**config.mk**
```make
export PLATFORM = asap7
export DESIGN_NAME = regfile_port_ctrl
export DESIGN_NICKNAME = d
export VERILOG_FILES = /design/src/rtl/regfile_pkg.sv /design/src/rtl/rr_arb2.sv /design/src/rtl/regfile_port_ctrl.sv
export SDC_FILE = /design/constraint.sdc
export NUM_CORES = 1
export LEC_CHECK = 0
export BUFFER_PORTS_ARGS = -buffer_cell BUFx4_ASAP7_75t_R
export CAP_MARGIN = 20
export CORE_MARGIN = 1
export CORE_UTILIZATION = 40
export CORNER = BC
export DETAILED_ROUTE_END_ITERATION = 10
export GPL_ROUTABILITY_DRIVEN = 0
export HOLD_SLACK_MARGIN = 10.0
export PLACE_DENSITY = 0.79
export SYNTH_ARGS = -nofsm -noshare
export SYNTH_HDL_FRONTEND = slang
export SYNTH_SLANG_ARGS = --single-unit
```
**constraint.sdc**
```tcl
# times in ps, capacitances in fF
create_clock -name i_clk -period 240 [get_ports i_clk]
set_clock_uncertainty 20 [all_clocks]
set_input_delay 12 -clock i_clk [delete_from_list [all_inputs] [get_ports i_clk]]
set_output_delay 12 -clock i_clk [all_outputs]
set_load 10 [all_outputs]
```
**src/rtl/regfile_pkg.sv**
```systemverilog
// Constants and grant encoding shared by the register-file port controller.
package regfile_pkg;

  localparam int DATA_W = 32;
  localparam int ADDR_W = 5;
  localparam logic [ADDR_W-1:0] ZERO_REG = '0;

  typedef enum logic {
    GNT_WB0 = 1'b0,
    GNT_WB1 = 1'b1
  } gnt_e;

endpackage

```
**src/rtl/rr_arb2.sv**
```systemverilog
// Two-way round-robin arbiter; on contention the requester not granted last wins.
module rr_arb2 (
  input  logic i_clk,
  input  logic i_rst,
  input  logic i_req0,
  input  logic i_req1,
  output logic o_grant0,
  output logic o_grant1,
  output logic o_any
);
  import regfile_pkg::*;

  gnt_e last_grant_q;
  gnt_e last_grant_d;

  always_comb begin
    o_grant0     = !i_rst && i_req0 && (!i_req1 || last_grant_q == GNT_WB1);
    o_grant1     = !i_rst && i_req1 && (!i_req0 || last_grant_q == GNT_WB0);
    o_any        = o_grant0 || o_grant1;
    last_grant_d = last_grant_q;
    if (o_grant0) begin
      last_grant_d = GNT_WB0;
    end else if (o_grant1) begin
      last_grant_d = GNT_WB1;
    end
  end

  // Reset to wb1 so the ALU path wins the first contention.
  always_ff @(posedge i_clk) begin
    if (i_rst) begin
      last_grant_q <= GNT_WB1;
    end else begin
      last_grant_q <= last_grant_d;
    end
  end

endmodule

```
**src/rtl/regfile_port_ctrl.sv**
```systemverilog
// Register-file front end: shared write port arbitration, hardwired r0 and
// same-cycle write-to-read forwarding around a 1-cycle registered read.
module regfile_port_ctrl #(
  parameter int DATA_W = regfile_pkg::DATA_W,
  parameter int ADDR_W = regfile_pkg::ADDR_W,
  parameter int CNT_W  = 16
) (
  input  logic              i_clk,
  input  logic              i_rst,
  input  logic              i_wb0_valid,
  input  logic [ADDR_W-1:0] i_wb0_addr,
  input  logic [DATA_W-1:0] i_wb0_data,
  output logic              o_wb0_ready,
  input  logic              i_wb1_valid,
  input  logic [ADDR_W-1:0] i_wb1_addr,
  input  logic [DATA_W-1:0] i_wb1_data,
  output logic              o_wb1_ready,
  input  logic              i_rd_valid,
  input  logic [ADDR_W-1:0] i_raddr1,
  input  logic [ADDR_W-1:0] i_raddr2,
  output logic              o_rd_valid,
  output logic [DATA_W-1:0] o_rdata1,
  output logic [DATA_W-1:0] o_rdata2,
  output logic [ADDR_W-1:0] o_rf_raddr1,
  output logic [ADDR_W-1:0] o_rf_raddr2,
  output logic [ADDR_W-1:0] o_rf_waddr,
  output logic [DATA_W-1:0] o_rf_wdata,
  output logic              o_rf_we,
  input  logic [DATA_W-1:0] i_rf_rdata1,
  input  logic [DATA_W-1:0] i_rf_rdata2,
  output logic [CNT_W-1:0]  o_conflicts
);
  import regfile_pkg::*;

  logic grant0;
  logic grant1;
  logic grant_any;

  rr_arb2 u_arb (
    .i_clk    (i_clk),
    .i_rst    (i_rst),
    .i_req0   (i_wb0_valid),
    .i_req1   (i_wb1_valid),
    .o_grant0 (grant0),
    .o_grant1 (grant1),
    .o_any    (grant_any)
  );

  logic              rd_valid_q, rd_valid_d;
  logic              zero1_q, zero1_d;
  logic              zero2_q, zero2_d;
  logic              byp1_q, byp1_d;
  logic              byp2_q, byp2_d;
  logic [DATA_W-1:0] bypdata_q, bypdata_d;
  logic [CNT_W-1:0]  cnt_q, cnt_d;

  always_comb begin
    o_wb0_ready = grant0;
    o_wb1_ready = grant1;
    o_rf_waddr  = grant1 ? i_wb1_addr : i_wb0_addr;
    o_rf_wdata  = grant1 ? i_wb1_data : i_wb0_data;
    o_rf_we     = grant_any && (o_rf_waddr != ADDR_W'(ZERO_REG)) && !i_rst;
    o_rf_raddr1 = i_raddr1;
    o_rf_raddr2 = i_raddr2;

    // The register file returns the pre-write value on a same-cycle hit,
    // so remember the in-flight write and substitute it next cycle.
    rd_valid_d = i_rd_valid;
    zero1_d    = (i_raddr1 == ADDR_W'(ZERO_REG));
    zero2_d    = (i_raddr2 == ADDR_W'(ZERO_REG));
    byp1_d     = o_rf_we && (o_rf_waddr == i_raddr1);
    byp2_d     = o_rf_we && (o_rf_waddr == i_raddr2);
    bypdata_d  = o_rf_wdata;

    cnt_d = cnt_q;
    if (i_wb0_valid && i_wb1_valid && (cnt_q != {CNT_W{1'b1}})) begin
      cnt_d = cnt_q + 1'b1;
    end
  end

  always_ff @(posedge i_clk) begin
    if (i_rst) begin
      rd_valid_q <= 1'b0;
      zero1_q    <= 1'b0;
      zero2_q    <= 1'b0;
      byp1_q     <= 1'b0;
      byp2_q     <= 1'b0;
      bypdata_q  <= '0;
      cnt_q      <= '0;
    end else begin
      rd_valid_q <= rd_valid_d;
      zero1_q    <= zero1_d;
      zero2_q    <= zero2_d;
      byp1_q     <= byp1_d;
      byp2_q     <= byp2_d;
      bypdata_q  <= bypdata_d;
      cnt_q      <= cnt_d;
    end
  end

  // Data is forced to zero when no read is valid so idle cycles stay deterministic.
  always_comb begin
    o_rd_valid  = rd_valid_q;
    o_conflicts = cnt_q;
    o_rdata1    = '0;
    o_rdata2    = '0;
    if (rd_valid_q) begin
      o_rdata1 = zero1_q ? '0 : (byp1_q ? bypdata_q : i_rf_rdata1);
      o_rdata2 = zero2_q ? '0 : (byp2_q ? bypdata_q : i_rf_rdata2);
    end
  end

endmodule

```
==> out/metrics.yaml, run 1 <==
place:
  io_buffers: 283
  dpl.hpwl_mm: 1.44
floorplan:
  pin_count: 284
  initial_core_util: 0.406
  dieWidth_um: 13.5
  die_h_um: 13.5
  rows: 42
  die-area_um2: 182
  core-area_um2: 130
sta:
  slew_viol_final: 0
  setup-violations-final: 37
  max_freq_mhz: 3840
  fin_crit_sh: 1.08
  finalHoldViolations: 0
  tightest_slew_ps: 70.8
  slew_headroom: 0.779
  fin_crit_ps: 260
  tns_ps: -491
  fin_ws_ps: -20.4
  rsz0062_at_grt: "yes"
global_route:
  grt_pass1_vias: 6315
  grt_max_degree: 42
  grt_pass1_wl_mm: 2.98
  overflow: 0
  track_usage: 0.129
logic_synthesis:
  synth_cells: 454
  synth_area_um2: 52.8
  ys_types: 27
  synth.avg_cell_area_um2: 0.116
  synth_fp_nets: 607
  yosysWarnings: 1
  yosys_most_used_dff: "DFFHQNx1"
  synthTopCellsByArea: "DFFHQNx1, OA211x2, AND2x2"
  async_flop_share: 0
  ys_seq_area_frac: 0.299
  synth_top_area_frac: 0.299
  yosysTopAreaCell: "DFFHQNx1"
  synth-seq-cells: 54
run_status:
  violations: "setup timing"
  status: "complete, but fails checks"
drt:
  first_pass_iters: 4
  drt-m2-wl_um: 641
  postRouteAntennaNets: 0
  drc: 0
  dr_wl_m3_mm: 1.01
  via_per_inst: 6.35
  avgRoutedWirePerCell_um: 2.03
  drt_iter0_drc: 68
  routed_wl_mm: 2.06
  m4_length_um: 219
  vias: 6428
worst_setup_path:
  worstPathArrival_ps: 228
  crit_path_end_kind: "primary output"
  r2r_cells: 9
  crit_fanout: 5
  timing.rr.start: "u_arb.last_grant_q"
  reg2reg_slack_ps: -0.1
  crit_required_ps: 208
  startpoint_type: "register"
  criticalPathCategory: "reg -> out"
  rr_endpoint: "byp2_q"
clock_tree:
  clk_pin_slew_ps: 23
  cts-root-buf: "BUFx4"
  cts.sinks: 54
  clkLatencyLatePin_ps: 44
  numCtsBuffers: 5
  htree_levels: 2
  cts_tree: "done"
  clockBufferDepth: 2
finish:
  final_cell_mix: "BUFx4, BUFx2, NAND2x1"
  fill_cells: 577
  antenna_cells: 0
  final_nets: 1081
  syn2layout_area_growth_pct: 93.2
  register_area_um2: 15.7
  layout_commonest_cell: "BUFx4"
  multi_input_area_um2: 33.4
  fin_util: 0.785
  drive_above_1_share: 0.762
hold_path:
  min_path_type: "in -> reg"
  whs_path_depth: 6
  min_to: "byp1_q"
  min_from: "i_raddr1[0]"
power_and_ir_drop:
  irDropWorstVdd_uv: 4940
  powerDensity_nw_per_um2: 11400
  p_leak_nw: 75.5
job:
  maxCapViolations: 0
==> logic make-up (layout without fill, tap and decap cells) <==
kind of cell	after synthesis	after routing	synth area share
buf+inv	72	547	0.0832
flops	54	54	0.299
compound gates	127	127	0.263
simple gates	192	192	0.328
xor+xnor	9	9	0.0279
==> report_power, final <==
part / leakage [nW] / switching (mW) / internal, mW
Clock: 0.930 / 0.113 / 0.113
Sequential: 8.71 / 0.0141 / 0.352
Combinational: 65.9 / 0.277 / 0.297
Total: 75.5 / 0.404 / 0.762
==> worst max-delay path: stages (launching register included) <==
cell and delay (ps):
DFFHQNx1 42, INVx1 13, AO211x2 32, INVx4 12
OR4x1 24, AO221x1 20, OA21x2 20, BUFx6f 17
==> area by class of cell <==
cell class / instances / share of cell area
repair inverters: 1 / 0.000858
multi-input cells: 328 / 0.327
inverters: 30 / 0.0139
clock buffers: 7 / 0.0100
flip-flops and latches: 54 / 0.154
repair buffers: 508 / 0.469
well taps: 84 / 0.0240
clock inverters: 1 / 0.000715
==> what timing repair did <==
item,4_1_cts,5_1_grt
cloned,2,0
setup endpoints to repair,52,104
endpoints found under the hold margin,49,5
setup buffers,4,2
gates resized for setup,64,17
pin swaps,4,0
hold buffers,164,29
==> Yosys cell counts (3+ instances only) <==
library cell / n
AND2x2: 74
AND3x1: 14
AO21x1: 42
BUFx2: 41
DFFHQNx1: 54
INVx1: 30
NAND2x1: 72
NOR2x1: 5
OA211x2: 66
OA21x2: 3
OAI21x1: 7
OAI22x1: 4
OR3x1: 8
OR4x1: 8
OR5x1: 3
XNOR2x2: 7
==> worst max-delay path by stage <==
stage,end,startpoint,depth (start not counted),slack (ps)
2_1_floorplan,o_conflicts[3],o_conflicts[0],6,-8
6_report,o_rf_we,u_arb.last_grant_q,7,-20
5_1_grt,o_rf_we,u_arb.last_grant_q,7,-25
3_3_place_gp,o_conflicts[13],o_conflicts[4],6,10
4_1_cts,o_rf_we,u_arb.last_grant_q,7,-18
3_5_place_dp,o_conflicts[13],o_conflicts[4],6,8
==> routing by layer <==
layer	share of wire	GRT usage	vias up
M2	0.31	0.251	3207
M6	0	0	2
M5	0.094	0.0646	2
M4	0.11	0.0431	189
M7	0	0	-
M1	-	-	2492
M3	0.49	0.271	536
==> through the flow <==
| stage | total power, mW | hold WS, ps | area, µm² | setup WS, ps | std cells |
|---|---|---|---|---|---|
| floorplan | 0.660 | -13.3 | 53.2 | -7.67 | 454 |
| global placement | 0.842 | 5.89 | 83.9 | 10.1 | 804 |
| detailed placement | 0.844 | 6.84 | 83.9 | 8.05 | 804 |
| CTS | 1.15 | -14.2 | 99.0 | -18.4 | 982 |
| global route | 1.19 | 11.0 | 102 | -25.0 | 1013 |
| finish | 1.17 | 11.0 | 102 | -20.4 | 1013 |
==> sequential cells by signal, summed over array words and instances (netlist names) <==
name                cells
o_conflicts            16
o_rd_valid              1
u_arb.last_grant_q      1
zero1_q                 1
zero2_q                 1
byp1_q                  1
bypdata_q              32
byp2_q                  1
Power figures use the tool's default switching activity.
==> run 2, diff against run 1 <==
--- a/config.mk
+++ b/config.mk
@@ -5,7 +5,7 @@
 export SDC_FILE = /design/constraint.sdc
 export NUM_CORES = 1
 export LEC_CHECK = 0
-export BUFFER_PORTS_ARGS = -buffer_cell BUFx4_ASAP7_75t_R
+export BUFFER_PORTS_ARGS = -buffer_cell BUFx2_ASAP7_75t_R
 export CAP_MARGIN = 20
 export CORE_MARGIN = 1
 export CORE_UTILIZATION = 40
@@ -14,6 +14,8 @@
 export GPL_ROUTABILITY_DRIVEN = 0
 export HOLD_SLACK_MARGIN = 10.0
 export PLACE_DENSITY = 0.79
+export SKIP_CTS_REPAIR_TIMING = 1
 export SYNTH_ARGS = -nofsm -noshare
 export SYNTH_HDL_FRONTEND = slang
 export SYNTH_SLANG_ARGS = --single-unit
+export TNS_END_PERCENT = 30
==> run 2 against run 1 <==
Compared with the run above:
- the run ends with hold timing, setup timing unresolved
- first-iteration DRC count grew 66%
- setup slack worse by 4.2 ps
- flip-flop and latch count unchanged
- critical endpoint unchanged
- largest cell class unchanged
- largest power group unchanged
==> out/metrics.yaml, run 2 (synthesized netlist as in run 1, its figures left out) <==
global_route:
  track_usage: 0.107
  grt_max_degree: 65
  overflow: 0
  grt_pass1_vias: 5384
  grt_pass1_wl_mm: 2.52
floorplan:
  die-area_um2: 182
  dieWidth_um: 13.5
  core-area_um2: 130
  initial_core_util: 0.406
  die_h_um: 13.5
  rows: 42
  pin_count: 284
drt:
  avgRoutedWirePerCell_um: 1.95
  drc: 0
  via_per_inst: 6.35
  drt_iter0_drc: 113
  first_pass_iters: 4
  vias: 6227
  postRouteAntennaNets: 0
  routed_wl_mm: 1.91
hold_path:
  min_path_type: "in -> reg"
finish:
  final_cells: 981
  syn2layout_area_growth_pct: 74.3
  fin_util: 0.708
  drive_above_1_share: 0.730
  antenna_cells: 0
  largest_register_ffs: 32
  layout_commonest_cell: "BUFx2"
  final_cell_mix: "BUFx2, NAND2x1, AND2x2"
  largest-register: "bypdata_q"
  final_nets: 1049
  fill_cells: 656
clock_tree:
  cts_tree: "done"
  clk_pin_slew_ps: 24
  htree_levels: 2
  clockBufferDepth: 2
  numCtsBuffers: 5
  clkLatencyLatePin_ps: 45
  cts.sinks: 54
  cts-root-buf: "BUFx4"
run_status:
  status: "complete, but fails checks"
  violations: "hold timing, setup timing"
sta:
  fin_ws_ps: -24.6
  fin_crit_ps: 265
  max_freq_mhz: 3780
  setup-violations-final: 49
  fin_crit_sh: 1.10
  whs_ps: -17.2
  rsz0062_at_grt: "yes"
  tns_ps: -646
  tightest_slew_ps: 119
  finalHoldViolations: 4
  slew_headroom: 0.628
  slew_viol_final: 0
worst_setup_path:
  crit_fanout: 7
  criticalPathCategory: "reg -> out"
  reg2reg_slack_ps: 3
  crit_path_end_kind: "primary output"
  crit_required_ps: 208
  worstPathArrival_ps: 233
  startpoint_type: "register"
power_and_ir_drop:
  powerDensity_nw_per_um2: 12500
  irDropWorstVdd_uv: 4860
  p_leak_nw: 65.2
place:
  pre_cts_ws_ps: 6.94
  dp.cells: 803
  io_buffers: 283
  dpl.hpwl_mm: 1.40
job:
  maxCapViolations: 0
-- run 2: changes by cell type in the layout (fill, tap and decap cells not counted), sizes merged --
cell  delta
BUF     -32
-- run 2: final cells by class --
class	instances	area [µm²]	share of cell area
tap	84	2.45	0.0266
clock buffer	7	1.39	0.0151
inverter	30	1.40	0.0152
clock inverter	1	0.0729	0.000793
timing repair inverter	1	0.0437	0.000476
multi-input combinational	328	33.0	0.359
sequential	54	15.7	0.171
timing repair buffer	476	37.8	0.411
-- run 2: worst max-delay path, stage by stage (launching register included) --
cell      delay [ps]
DFFHQNx1          43
INVx1             13
AO211x2           31
INVx3             12
OR4x1             26
AO221x1           20
OA21x2            21
BUFx6f            17
-- run 2: final timing paths --
path | from | endpoint | cells after the start
worst max-delay path | u_arb.last_grant_q | o_rf_we | 7
worst min-delay path | i_raddr2[3] | byp2_q | 3
worst max register to register | u_arb.last_grant_q | byp1_q | 8
worst min register to register | o_conflicts[12] | o_conflicts[12] | 2
-- run 2: through the flow --
stage / hold slack (ps) / cell area [µm²] / power (mW)
after detailed placement: 4.49 / 75.2 / 0.778
after global routing: -18.0 / 91.9 / 1.18
after global placement: 3.55 / 75.2 / 0.775
final: -17.2 / 91.9 / 1.15
after CTS: -46.3 / 76.6 / 1.05
after floorplan: -13.3 / 52.9 / 0.657
-- run 2: power breakdown --
group / internal, mW / switching (mW)
clock: 0.163 / 0.115
combinational: 0.233 / 0.272
sequential: 0.352 / 0.0146
total: 0.748 / 0.402
-- run 2: routing by layer --
metal  track usage  up-vias  routed length, µm
M5          0.0633        0                179
M4          0.0428      192                197
M7               0        -                  0
M6               0        0                  0
M1               -     2428                  -
M3           0.201      490                932
M2           0.223     3117                603
==> run 3, diff against run 2 <==
--- a/config.mk
+++ b/config.mk
@@ -8,12 +8,12 @@
 export BUFFER_PORTS_ARGS = -buffer_cell BUFx2_ASAP7_75t_R
 export CAP_MARGIN = 20
 export CORE_MARGIN = 1
-export CORE_UTILIZATION = 40
+export CORE_UTILIZATION = 44
 export CORNER = BC
 export DETAILED_ROUTE_END_ITERATION = 10
 export GPL_ROUTABILITY_DRIVEN = 0
 export HOLD_SLACK_MARGIN = 10.0
-export PLACE_DENSITY = 0.79
+export PLACE_DENSITY = 0.83
 export SKIP_CTS_REPAIR_TIMING = 1
 export SYNTH_ARGS = -nofsm -noshare
 export SYNTH_HDL_FRONTEND = slang
==> constraint.sdc (replaced) <==
# times in ps, capacitances in fF
create_clock -name i_clk -period 270 [get_ports i_clk]
set_clock_uncertainty 20 [all_clocks]
set_input_delay 13.5 -clock i_clk [delete_from_list [all_inputs] [get_ports i_clk]]
set_output_delay 13.5 -clock i_clk [all_outputs]
set_load 10 [all_outputs]
==> run 3 against run 2 <==
Compared with the run above:
- the flow finishes with violations (hold timing)
- critical path depth unchanged
- cell area fell by 3.7%
- utilization rose by 4.3 points
- setup slack improved by 28 ps
- highest routed layer unchanged
- global-route usage rose by 0.067 points
- via count grew 1.2%
- critical path type unchanged
- flip-flop and latch count unchanged
- register-to-register slack gained 11 ps
- clock power shrank 39%
==> out/metrics.yaml, run 3 (synthesized netlist as in run 1, its figures left out) <==
global_route:
  grt_pass1_wl_mm: 2.38
  track_usage: 0.108
  grt_max_degree: 48
  overflow: 0
  grt_pass1_vias: 5180
drt:
  first_pass_iters: 4
  drt_iter0_drc: 93
  postRouteAntennaNets: 0
  drc: 0
  vias: 6302
  via_per_inst: 6.50
  avgRoutedWirePerCell_um: 1.99
  routed_wl_mm: 1.93
clock_tree:
  cts.sinks: 54
  cts_tree: "done"
  clk_pin_slew_ps: 26
  numCtsBuffers: 5
  htree_levels: 2
  clockBufferDepth: 2
  cts-root-buf: "BUFx4"
  clkLatencyLatePin_ps: 47
finish:
  largest-register: "bypdata_q"
  largest_register_ffs: 32
  syn2layout_area_growth_pct: 67.8
  fill_cells: 521
  final_cell_mix: "BUFx2, AND2x2, NAND2x1"
  drive_above_1_share: 0.715
  final_cells: 969
  fin_util: 0.751
  multi_input_area_um2: 32.8
  antenna_cells: 0
  layout_commonest_cell: "BUFx2"
  final_nets: 1041
  register_area_um2: 15.7
sta:
  setup-violations-final: 0
  whs_ps: -5.87
  fin_crit_ps: 267
  slew_headroom: 0.765
  max_freq_mhz: 3750
  fin_crit_sh: 0.988
  rsz0062_at_grt: "yes"
  finalHoldViolations: 3
  slew_viol_final: 0
  tightest_slew_ps: 75.3
  fin_ws_ps: 3.19
worst_setup_path:
  timing.rr.start: "u_arb.last_grant_q"
  worstSetupStartpoint: "u_arb.last_grant_q"
  crit_required_ps: 237
  worstPathArrival_ps: 233
  crit_fanout: 21
  startpoint_type: "register"
  rr_endpoint: "byp2_q"
  crit_path_end_kind: "primary output"
  reg2reg_slack_ps: 14
  r2r_cells: 10
  criticalPathCategory: "reg -> out"
floorplan:
  die-area_um2: 168
  dieWidth_um: 12.9
  pin_count: 284
  rows: 40
  initial_core_util: 0.448
  die_h_um: 12.9
  core-area_um2: 118
job:
  maxCapViolations: 0
place:
  dp.cells: 790
  io_buffers: 283
  pre_cts_ws_ps: 21.9
  dpl.hpwl_mm: 1.32
hold_path:
  whs_path_depth: 5
  min_to: "o_rd_valid"
  min_from: "i_rd_valid"
  min_path_type: "in -> reg"
power_and_ir_drop:
  power_frac_seq: 0.351
  finalPower_uw: 924
  p_switching_uw: 365
  swShare: 0.395
  clkPwrFrac: 0.185
  p_leak_nw: 60.6
  powerDensity_nw_per_um2: 10400
  irDropWorstVdd_uv: 5000
  combPwrFrac: 0.464
  p_int_uw: 559
run_status:
  status: "complete, but fails checks"
  violations: "hold timing"
run 3: worst max path at each step:
| stage | to | slack (ps) | depth (start not counted) |
|---|---|---|---|
| global route | o_rf_wdata[29] | -2 | 7 |
| CTS | o_rf_wdata[18] | -28 | 7 |
| finish | o_rf_wdata[29] | 3 | 7 |
| detailed placement | o_conflicts[3] | 22 | 6 |
| global placement | o_conflicts[3] | 26 | 6 |
| floorplan | bypdata_q[24] | 5 | 8 |
run 3: critical path, cell delays in order, from the launching register on:
cell,delay [ps]
DFFHQNx1,44
INVx2,12
AO211x2,30
INVx3,11
BUFx6f,18
AND2x2,19
AO21x1,18
BUFx2,27
run 3: cell type report:
type | instances | share of cell area
Clock buffer | 5 | 0.00576
Clock inverter | 3 | 0.00642
Inverter | 30 | 0.0156
Multi-Input combinational cell | 329 | 0.371
Sequential cell | 54 | 0.178
Tap cell | 80 | 0.0264
Timing Repair Buffer | 467 | 0.396
Timing Repair inverter | 1 | 0.000494
run 3: layer usage:
metal	wire length, µm	vias up	global-route usage
M4	266	176	0.0474
M1	-	2414	-
M7	0	-	0
M6	0	0	0
M5	120	0	0.0462
M2	576	3138	0.219
M3	962	574	0.217
run 3: metrics by stage:
stage               setup TNS (ps)  cell area [µm²]
global route                 -9.77             88.5
finish                           0             88.5
global placement                 0             74.1
detailed placement               0             74.1
CTS                           -837             75.2
floorplan                        0             52.8
run 3: power groups by stage:
stage | combinational, mW | clock [mW] | sequential, mW
6_report | 0.429 | 0.170 | 0.324
5_1_grt | 0.439 | 0.180 | 0.325
4_1_cts | 0.353 | 0.173 | 0.324
3_5_place_dp | 0.352 | 0 | 0.336
3_3_place_gp | 0.350 | 0 | 0.336
2_1_floorplan | 0.247 | 0 | 0.335
